**config.mk**
```make
export PLATFORM = ihp-sg13g2
export DESIGN_NAME = aud_clk_sched
export DESIGN_NICKNAME = d
export VERILOG_FILES = /design/src/rtl/aud_clk_sched.sv
export SDC_FILE = /design/constraint.sdc
export NUM_CORES = 1
export LEC_CHECK = 0
export BUFFER_PORTS_ARGS = -buffer_cell sg13g2_buf_1
export CAP_MARGIN = 25
export CORE_MARGIN = 25
export CORE_UTILIZATION = 60
export CTS_CLUSTER_SIZE = 8
export DETAILED_ROUTE_END_ITERATION = 10
export GPL_TIMING_DRIVEN = 0
export MAX_ROUTING_LAYER = Metal4
export PLACE_DENSITY = 0.94
export SYNTH_ARGS = -nofsm -noshare
export SYNTH_HDL_FRONTEND = slang
export SYNTH_SLANG_ARGS = --single-unit
```
**constraint.sdc**
```tcl
create_clock -name clk -period 1.45 [get_ports clk]
set_input_delay 0.0725 -clock clk [delete_from_list [all_inputs] [get_ports clk]]
set_output_delay 0.0725 -clock clk [all_outputs]
set_load 0.01 [all_outputs]
```
**src/rtl/aud_clk_sched.sv**
```systemverilog
// Audio clock scheduler: AUDCTL/SKCTL holding, 64 kHz / 15 kHz base strobe generation
// and STIMER re-phasing of the two free-running prescalers.
module aud_clk_sched #(
    parameter int DIV64K = 28,
    parameter int DIV15K = 114,
    parameter int CW     = 7
) (
    input  logic       clk,
    input  logic       reset,
    input  logic       enp,
    input  logic [7:0] D,
    input  logic       Addr8w,
    input  logic       Addr9w,
    input  logic       Addr15w,
    output logic       audClock,
    output logic       enFastClk1,
    output logic       enFastClk3,
    output logic       ch2Bits16,
    output logic       ch4Bits16,
    output logic       hpf1,
    output logic       hpf2,
    output logic       poly9,
    output logic       sel15k,
    output logic       initMode
);

    typedef enum logic [1:0] {ST_INIT, ST_RUN, ST_SYNC} state_t;

    localparam logic [CW-1:0] TC64 = CW'(DIV64K - 1);
    localparam logic [CW-1:0] TC15 = CW'(DIV15K - 1);

    state_t        state;
    state_t        state_nxt;
    logic [7:0]    audctl;
    logic [1:0]    skctl;
    logic [CW-1:0] cnt64;
    logic [CW-1:0] cnt15;
    logic          go_init;
    logic          hold_zero;
    logic          sync_clr;
    logic          adv;
    logic          hit;

    always_comb begin
        state_nxt = state;
        go_init   = Addr15w && (D[1:0] == 2'b00);
        case (state)
            ST_INIT: if (Addr15w && (D[1:0] != 2'b00)) state_nxt = ST_RUN;
            ST_RUN:  if (Addr9w) state_nxt = ST_SYNC;
            ST_SYNC: if (enp) state_nxt = ST_RUN;
            default: state_nxt = ST_INIT;
        endcase
        // Stopping the prescalers overrides any pending re-phase.
        if (go_init) state_nxt = ST_INIT;
        hold_zero = go_init || (state == ST_INIT);
        sync_clr  = (state == ST_SYNC) && enp;
        adv       = (state == ST_RUN) && enp;
        hit       = audctl[0] ? (cnt15 == TC15) : (cnt64 == TC64);
    end

    always_ff @(posedge clk) begin
        if (reset) begin
            state    <= ST_INIT;
            audctl   <= 8'h00;
            skctl    <= 2'b00;
            cnt64    <= '0;
            cnt15    <= '0;
            audClock <= 1'b0;
        end else begin
            state <= state_nxt;
            if (Addr8w)  audctl <= D;
            if (Addr15w) skctl  <= D[1:0];
            if (hold_zero || sync_clr) begin
                cnt64    <= '0;
                cnt15    <= '0;
                audClock <= 1'b0;
            end else if (adv) begin
                cnt64    <= (cnt64 == TC64) ? '0 : cnt64 + CW'(1);
                cnt15    <= (cnt15 == TC15) ? '0 : cnt15 + CW'(1);
                audClock <= hit;
            end
        end
    end

    assign poly9      = audctl[7];
    assign enFastClk1 = audctl[6];
    assign enFastClk3 = audctl[5];
    assign ch2Bits16  = audctl[4];
    assign ch4Bits16  = audctl[3];
    assign hpf1       = audctl[2];
    assign hpf2       = audctl[1];
    assign sel15k     = audctl[0];
    assign initMode   = (skctl == 2'b00);

endmodule

```
==> results.yml, run 1 <==
timing:
  setup_viol: 0
  worst_pin_slew_ns: 0.209
  hold_viol_final: 0
  drv_fanout: 0
  min_period_ns: 1.23
  slew_viol_final: 0
  clock_skew_ns: 0.00533
  slew_headroom_pct: 91.6
  fmax_mhz: 815
  rsz0062_at_grt: "no"
  tns_ns: 0
  post-route-period-util_pct: 84.6
clock_tree:
  clock-root-buffer: "buf_2"
  cts_setup_buffers: 0
  post_cts_resized: 0
  htree_levels: 2
  cts_buffer_depth: 2
  insertion_delay_ns: 0.20
  cts_tree: "done"
  cts_buffers: 5
  clock-sinks: 27
  clkTransAtPathRegs_ns: 0.08
  ctsHoldBuffers: 0
cells_and_area:
  final_core_util_pct: 76.2
  area_delta_synth_final_pct: 17.6
  fin_area_sq_um: 2960
  ff_latch_area_sq_um: 1320
  multiInputGateArea_sq_um: 1090
  layout.cells.non_filler: 212
  diodes: 0
  fillers: 179
  final_nets: 227
  drive_gt1_share_pct: 5.66
floorplanning:
  dieHeight_microns: 115
  rows: 16
  initial_core_util_pct: 64.8
  die_w_microns: 115
  nWellTaps: 0
  io-pin-count: 24
  core_sq_um: 3890
  dieArea_sq_um: 13200
status:
  outcome: "finished, final reports clean"
global_routing:
  grt_antenna_before_repair: 0
  grt-ovfl-total: 0
  grt_pass1_wl_microns: 7410
  grt_pass1_vias: 1185
  grt_max_degree: 9
  grt.total_usage_pct: 7.23
pwr:
  p_per_area_nw_per_um2: 458
  leakage_nw: 68.6
  finalPower_mw: 1.36
  vdd_drop_max_mv: 3.07
place:
  io_buffers: 23
  placedCellCount: 206
  dp_hpwl_microns: 3760
  gp_congestion: 0.582
  place_area_sq_um: 2910
logic_synthesis:
  syn_area_sq_um: 2520
  syn_avg_cell_area_sq_um: 16.6
  synth_seq_cells: 27
  yosysWarnings: 1
  ys_types: 26
  syn-instance-count: 152
  synth-seq-area-share_pct: 52.5
critical_path:
  critPathCaptureType: "flop"
  crit_arrival_ns: 1.31
  worst-path-max-fanout: 8
  worstSetupPathType: "flop to flop"
  required_ns: 1.53
  cp-start-kind: "flop"
drt:
  dr.pass1.iters: 4
  drt_first_iter_violations: 118
  vias: 1185
  via_per_inst: 5.59
  drcViolationCount: 0
  avgRoutedWirePerCell_microns: 21.4
  postRouteAntennaNets: 0
  routed_wl_microns: 4540
min_path:
  min_path_type: "input pin to flop"
flow_run:
  drv_cap: 0
## synthesized netlist by cell type (all sizes together)
cell / count / area, sq um
dfrbpq: 27 / 1320
nor2: 19 / 138
nand2b: 16 / 145
nand2: 15 / 109
a21oi: 14 / 127
xnor2: 13 / 189
nor3: 9 / 96.2
inv: 8 / 43.5
buf: 5 / 61.7
o21ai: 5 / 45.4
nand3: 4 / 36.3
nand4: 3 / 32.7
nor2b: 3 / 27.2
nand3b: 2 / 25.4
nor4: 2 / 43.5
a21o: 1 / 12.7
a221oi: 1 / 14.5
a22oi: 1 / 10.8
and2: 1 / 9.07
or2: 1 / 9.07
or4: 1 / 14.5
tiehi: 1 / 7.26
## report_power, final
group,internal (mW),switching (mW)
Clock,0.0717,0.148
Sequential,1.02,0.00962
Combinational,0.0432,0.0643
Total,1.13,0.222
## logic make-up (layout without fill, tap and decap cells)
family | Yosys count | in the layout | share of synthesized area (%)
AO/OA/AOI/OAI | 22 | 22 | 8.35
buffers and inverters | 13 | 47 | 4.18
other | 1 | 27 | 0.288
AND/OR/NAND/NOR | 76 | 76 | 27.2
flip-flops | 27 | 27 | 52.5
XOR/XNOR | 13 | 13 | 7.49
## state kept, by name, indices dropped and copies added (netlist names)
register / cells
state: 2
audctl: 8
cnt15: 7
audClock: 1
cnt64: 7
skctl: 2
## through the flow
stage	hold slack, ns	worst slack, ns
floorplan	0.178	0.600
global placement	0.243	0.546
detailed placement	0.253	0.270
CTS	0.0260	0.242
global route	0.00243	0.119
finish	0.0317	0.223
## metal layers
| layer | up-vias | track usage [%] | wire length (microns) |
|---|---|---|---|
| Metal2 | 519 | 14.8 | 2730 |
| Metal1 | 619 | - | - |
| Metal3 | 47 | 6.84 | 1620 |
| Metal5 | - | - | 0 |
| Metal4 | 0 | 0.148 | 182 |
## layout make-up
| type | count | area share [%] |
|---|---|---|
| Timing Repair Buffer | 28 | 6.86 |
| Sequential cell | 27 | 44.6 |
| Tie cell | 27 | 6.61 |
| Buffer | 5 | 2.08 |
| Multi-Input combinational cell | 111 | 36.6 |
| Clock inverter | 1 | 0.184 |
| Inverter | 8 | 1.47 |
| Clock buffer | 5 | 1.53 |
## worst paths after layout
check | startpoint | to | slack [ns] | cells past startpoint
worst max-delay path | state[1] | cnt64[2] | 0.22 | 8
worst min-delay path | D[5] | audctl[5] | 0.03 | 3
worst max register to register | state[1] | cnt64[2] | 0.22 | 8
worst min register to register | audctl[5] | audctl[5] | 0.32 | 2
## cells in the final DEF (no fill, tap or decap), types with 2 or more instances in the layout
cell type  count
buf_1         30
dfrbpq_1      27
tiehi         27
nor2_1        19
nand2b_1      16
nand2_1       15
a21oi_1       14
xnor2_1       13
inv_1          9
nor3_1         7
buf_2          6
o21ai_1        5
nand3_1        4
nor2b_1        3
nand4_1        3
nand3b_1       2
nor4_2         2
nor3_2         2
## worst max-delay path, cell delays in order, from the launching register on
cell and delay [ns]:
dfrbpq_1 0.20, buf_1 0.14, nand3b_1 0.11, buf_4 0.12
buf_8 0.08, buf_1 0.18, nor2_1 0.10, xnor2_1 0.10
nor2_1 0.07
Power figures use the tool's default switching activity.
==> inputs of run 2 (changes only) <==
- CORE_ASPECT_RATIO: unset -> 0.8
- CORE_UTILIZATION: 60 -> 50
- PLACE_DENSITY: 0.94 -> 0.84
- clock period: 1.45 -> 1.05 ns (I/O delays scaled with it)
==> run 2 against run 1 <==
Compared with the run above: utilization is 10 points lower; design area is 6.2% higher; worst setup slack lost 0.20 ns; critical path type unchanged; critical endpoint is now cnt64[3]; largest power group unchanged; highest routed layer unchanged.
==> results.yml, run 2 (synthesized netlist as in run 1, its figures left out) <==
global_routing:
  grt_antenna_before_repair: 0
  grt_pass1_vias: 1212
  grt.total_usage_pct: 6.20
  grt-ovfl-total: 0
  grt_max_degree: 9
  grt_pass1_wl_microns: 7100
floorplanning:
  rows: 16
  core_sq_um: 4760
  initial_core_util_pct: 52.9
  io-pin-count: 24
  die_w_microns: 129
  dieArea_sq_um: 14700
  nWellTaps: 0
  dieHeight_microns: 114
min_path:
  min_path_type: "input pin to flop"
critical_path:
  slowest_delay_ns: 0.26
  r2r_start: "state[0]"
  cp_num_buf_inv: 3
  rrSetupSlack_ns: 0.03
  worst-path-max-fanout: 8
  worstSetupPathType: "flop to flop"
  crit_start: "state[0]"
  endpoint: "cnt64[3]"
  required_ns: 1.12
  critPathCaptureType: "flop"
  crit_cells: 7
  critPathSlowestCell: "dfrbpq_1"
  reg2reg_to: "cnt64[3]"
  crit_arrival_ns: 1.10
  cp_top_family: "simple AND/OR/NAND/NOR gates"
  cp-start-kind: "flop"
  path_cells: "nand3b_1 -> buf_4 -> buf_8 -> buf_16 -> nor3_2 -> xnor2_1 -> nor2_1"
  r2r_cells: 7
timing:
  setup_viol: 0
  clock_skew_ns: 0.00224
  post-route-period-util_pct: 97.5
  worst_pin_slew_ns: 0.256
  slew_viol_final: 0
  hold_viol_final: 0
  slew_headroom_pct: 89.8
  holdWs_ns: 0.0265
  fmax_mhz: 977
  min_period_ns: 1.02
  rsz0062_at_grt: "yes"
  fin_ws_ns: 0.0265
  drv_fanout: 0
cells_and_area:
  top_register: "audctl"
  layout.cells.non_filler: 218
  diodes: 0
  ff_latch_area_sq_um: 1320
  fillers: 243
  reg.largest.list: "audctl: 8 flops, cnt15: 7 flops, cnt64: 7 flops"
  most-common-layout-cells: "buf_1 (32), tiehi (27), dfrbpq_1 (26)"
  multiInputGateArea_sq_um: 1120
  layout_commonest_cell: "buf_1"
  final_nets: 233
  drive_gt1_share_pct: 10.6
  largest_reg_flops: 8
  fin_area_sq_um: 3150
  area_delta_synth_final_pct: 24.8
flow_run:
  drv_cap: 0
place:
  placedCellCount: 206
  post-place-ws_ns: -0.117
  gp_congestion: 0.564
  dp_hpwl_microns: 3450
  io_buffers: 23
  place_area_sq_um: 2910
drt:
  avgRoutedWirePerCell_microns: 20.8
  drcViolationCount: 0
  via_per_inst: 5.24
  dr.pass1.iters: 4
  routed_wl_microns: 4530
  vias: 1143
  postRouteAntennaNets: 0
  drt_first_iter_violations: 78
pwr:
  vdd_drop_max_mv: 4.08
  leakage_nw: 114
  p_per_area_nw_per_um2: 638
  finalPower_mw: 2.01
clock_tree:
  clock-sinks: 27
  cts_buffer_depth: 2
  insertion_delay_ns: 0.19
  cts_tree: "done"
  htree_levels: 2
  clkTransAtPathRegs_ns: 0.05
  cts_buffers: 5
  clock-root-buffer: "buf_4"
status:
  outcome: "finished, final reports clean"
[run 2: cell count changes in the layout (fill, tap and decap cells not counted), moves of 2 or more]
cell	change
buf_1	+2
buf_2	-4
buf_4	+5
buf_8	+2
nor3_1	-4
nor3_2	+4
[run 2: per-stage QoR]
step	utilization, %	setup TNS [ns]
2_1_floorplan	-	0
3_3_place_gp	60.4	0
3_5_place_dp	61.2	-0.616
4_1_cts	64.0	0
5_1_grt	66.1	-0.0965
6_report	66.1	0
[run 2: cell type report]
cell class                 count  area share (%)
tie                           27            6.23
sequential                    27            42.1
clock inverter                 1           0.173
clock buffer                   5            2.31
inverter                       8            1.38
timing repair buffer          34            10.1
multi-input combinational    111            35.7
buffer                         5            1.96
[run 2: worst min-delay path by stage]
| stage | startpoint | end | slack, ns | depth (start not counted) |
|---|---|---|---|---|
| 2_1_floorplan | D[0] | audctl[0] | 0.16 | 2 |
| 6_report | D[3] | audctl[3] | 0.03 | 3 |
| 3_5_place_dp | D[3] | audctl[3] | 0.23 | 3 |
| 5_1_grt | D[7] | audctl[7] | 0.02 | 3 |
| 4_1_cts | D[3] | audctl[3] | 0.02 | 3 |
| 3_3_place_gp | D[2] | audctl[2] | 0.23 | 3 |
[run 2: repair_timing]
item | CTS | global route
cloned | 0 | 0
gates resized for setup | 5 | 8
setup buffers | 2 | 4
hold buffers | 0 | 0
setup endpoints to repair | 7 | 10
pin swaps | 2 | 6
[run 2: worst reg2reg max path: cells and delay by family, from the launching register on]
kind / cells / stage delay (ns)
xor gates and xnor gates: 1 / 0.10
buffers and inverters: 3 / 0.26
DFF: 1 / 0.26
and+or+nand+nor: 3 / 0.28
[run 2: power breakdown]
group / total (mW) / internal, mW / switching (mW)
Combinational: 0.178 / 0.0820 / 0.0964
Clock: 0.395 / 0.179 / 0.216
Sequential: 1.43 / 1.42 / 0.0138
Total: 2.01 / 1.68 / 0.326
[run 2: routing by layer]
metal	wire length [microns]	vias up	track usage, %	share of wire, %
Metal3	1860	20	7.11	41
Metal2	2590	496	11.2	57
Metal4	82	0	0	1.8
Metal5	0	-	-	0
Metal1	-	627	-	-
==> inputs of run 3 (changes only) <==
- CORE_ASPECT_RATIO: 0.8 -> unset
- CORE_MARGIN: 25 -> 18
- CORE_UTILIZATION: 50 -> 60
- PLACE_DENSITY: 0.84 -> 0.94
- clock period: 1.05 -> 1.3 ns (I/O delays scaled with it)
==> run 3 against run 2 <==
Compared with the run above: sequential power is 20% lower; clock power is 38% lower; via count is 5.0% higher; critical path depth is 1 higher; combinational power is 30% lower; hold slack worse by 0.00079 ns; flip-flop and latch count stayed put; non-clock buffer count is 4 lower; wire length is 2.3% lower; total power is 24% lower; clock skew is 0.0024 ns higher; register-to-register slack better by 0.12 ns; highest routed layer unchanged.
==> results.yml, run 3 (synthesized netlist as in run 1, its figures left out) <==
min_path:
  min_path_type: "input pin to flop"
cells_and_area:
  top_register: "audctl"
  reg.largest.list: "audctl: 8 flops, cnt15: 7 flops, cnt64: 7 flops"
  final_core_util_pct: 77.1
  largest_reg_flops: 8
  area_delta_synth_final_pct: 18.9
  layout_commonest_cell: "buf_1"
  diodes: 0
  most-common-layout-cells: "buf_1 (29), dfrbpq_1 (27), tiehi (27)"
  drive_gt1_share_pct: 6.07
  ff_latch_area_sq_um: 1320
  final_nets: 229
  fillers: 169
  multiInputGateArea_sq_um: 1090
place:
  post-place-ws_ns: 0.129
  dp_hpwl_microns: 3520
  io_buffers: 23
  gp_congestion: 0.591
global_routing:
  grt_antenna_before_repair: 0
  grt.total_usage_pct: 9.08
  grt_max_degree: 9
  grt-ovfl-total: 0
  grt_pass1_wl_microns: 7400
  grt_pass1_vias: 1174
floorplanning:
  nWellTaps: 0
  core_sq_um: 3890
  dieArea_sq_um: 10200
  rows: 16
  die_w_microns: 101
  io-pin-count: 24
  initial_core_util_pct: 64.8
  dieHeight_microns: 101
clock_tree:
  clock-sinks: 27
  cts_buffer_depth: 2
  cts_tree: "done"
  insertion_delay_ns: 0.21
  clock-root-buffer: "buf_2"
  htree_levels: 2
  cts_buffers: 5
  clkTransAtPathRegs_ns: 0.08
timing:
  clock_skew_ns: 0.00468
  setup_viol: 0
  tns_ns: 0
  slew_headroom_pct: 91.4
  min_period_ns: 1.15
  fmax_mhz: 869
  post-route-period-util_pct: 88.5
  slew_viol_final: 0
  drv_fanout: 0
  rsz0062_at_grt: "no"
  hold_viol_final: 0
  worst_pin_slew_ns: 0.215
  fin_ws_ns: 0.150
pwr:
  p_per_area_nw_per_um2: 506
  leakage_nw: 68.7
  finalPower_mw: 1.52
  vdd_drop_max_mv: 2.99
critical_path:
  cp_num_buf_inv: 4
  critPathCaptureType: "flop"
  r2r_cells: 8
  critPathSlowestCell: "dfrbpq_1"
  cp-start-kind: "flop"
  required_ns: 1.39
  cp_top_family: "buffers and inverters"
  reg2reg_to: "cnt64[4]"
  crit_start: "state[1]"
  worstSetupPathType: "flop to flop"
  worst-path-max-fanout: 8
  r2r_start: "state[1]"
  endpoint: "cnt64[4]"
  slowest_delay_ns: 0.20
  rrSetupSlack_ns: 0.15
  crit_cells: 8
  crit_arrival_ns: 1.24
  path_cells: "buf_1 -> nand3b_1 -> buf_4 -> buf_8 -> buf_2 -> nor3_2 -> xnor2_1 -> nor2_1"
drt:
  drt_first_iter_violations: 66
  avgRoutedWirePerCell_microns: 20.7
  postRouteAntennaNets: 0
  via_per_inst: 5.61
  vias: 1200
  routed_wl_microns: 4420
  dr.pass1.iters: 4
  drcViolationCount: 0
flow_run:
  drv_cap: 0
status:
  outcome: "finished, final reports clean"
## run 3: what timing repair did
item / CTS / global route
endpoints found under the hold margin: 0 / 2
resized for setup: 0 / 1
setup buffers: 0 / 0
hold buffers: 0 / 2
setup endpoints to repair: 0 / 5
## run 3: stage by stage
stage          hold WS (ns)  instances  instance area, sq um
5_1_grt             0.00781        214                  3000
3_3_place_gp          0.235        201                  2880
2_1_floorplan         0.171        178                  2710
6_report             0.0257        214                  3000
4_1_cts              0.0118        212                  2960
3_5_place_dp          0.235        206                  2910
## run 3: report_power, final
group / internal (mW) / switching [mW]
registers: 1.14 / 0.0107
clock network: 0.0798 / 0.165
logic: 0.0519 / 0.0732
## run 3: worst register-to-register path, stage delays in order, from the launching register on
cell and delay, ns:
dfrbpq_1 0.20, buf_1 0.12, nand3b_1 0.13, buf_4 0.12, buf_8 0.08, buf_2 0.12
nor3_2 0.11, xnor2_1 0.09, nor2_1 0.06
## run 3: layer usage
metal   wire, microns  global-route usage (%)  share of wire [%]
Metal5              0                       -                  0
Metal4            208                       0                4.7
Metal3           1660                    8.54                 38
Metal2           2560                    18.9                 58
## run 3: layout make-up
cell class / instances / area share (%)
sequential: 27 / 44.1
multi-input combinational: 111 / 36.2
timing repair buffer: 30 / 7.93
tie: 27 / 6.54
buffer: 5 / 2.06
clock buffer: 5 / 1.51
inverter: 8 / 1.45
clock inverter: 1 / 0.182
## run 3: worst min path at each step
stage | startpoint | endpoint | slack (ns) | depth (start not counted)
after floorplan | D[0] | audctl[0] | 0.17 | 2
after global placement | D[2] | audctl[2] | 0.24 | 3
after detailed placement | D[2] | audctl[2] | 0.24 | 3
after CTS | D[2] | audctl[2] | 0.01 | 3
after global routing | D[5] | audctl[5] | 0.008 | 3
final | D[7] | audctl[7] | 0.03 | 3
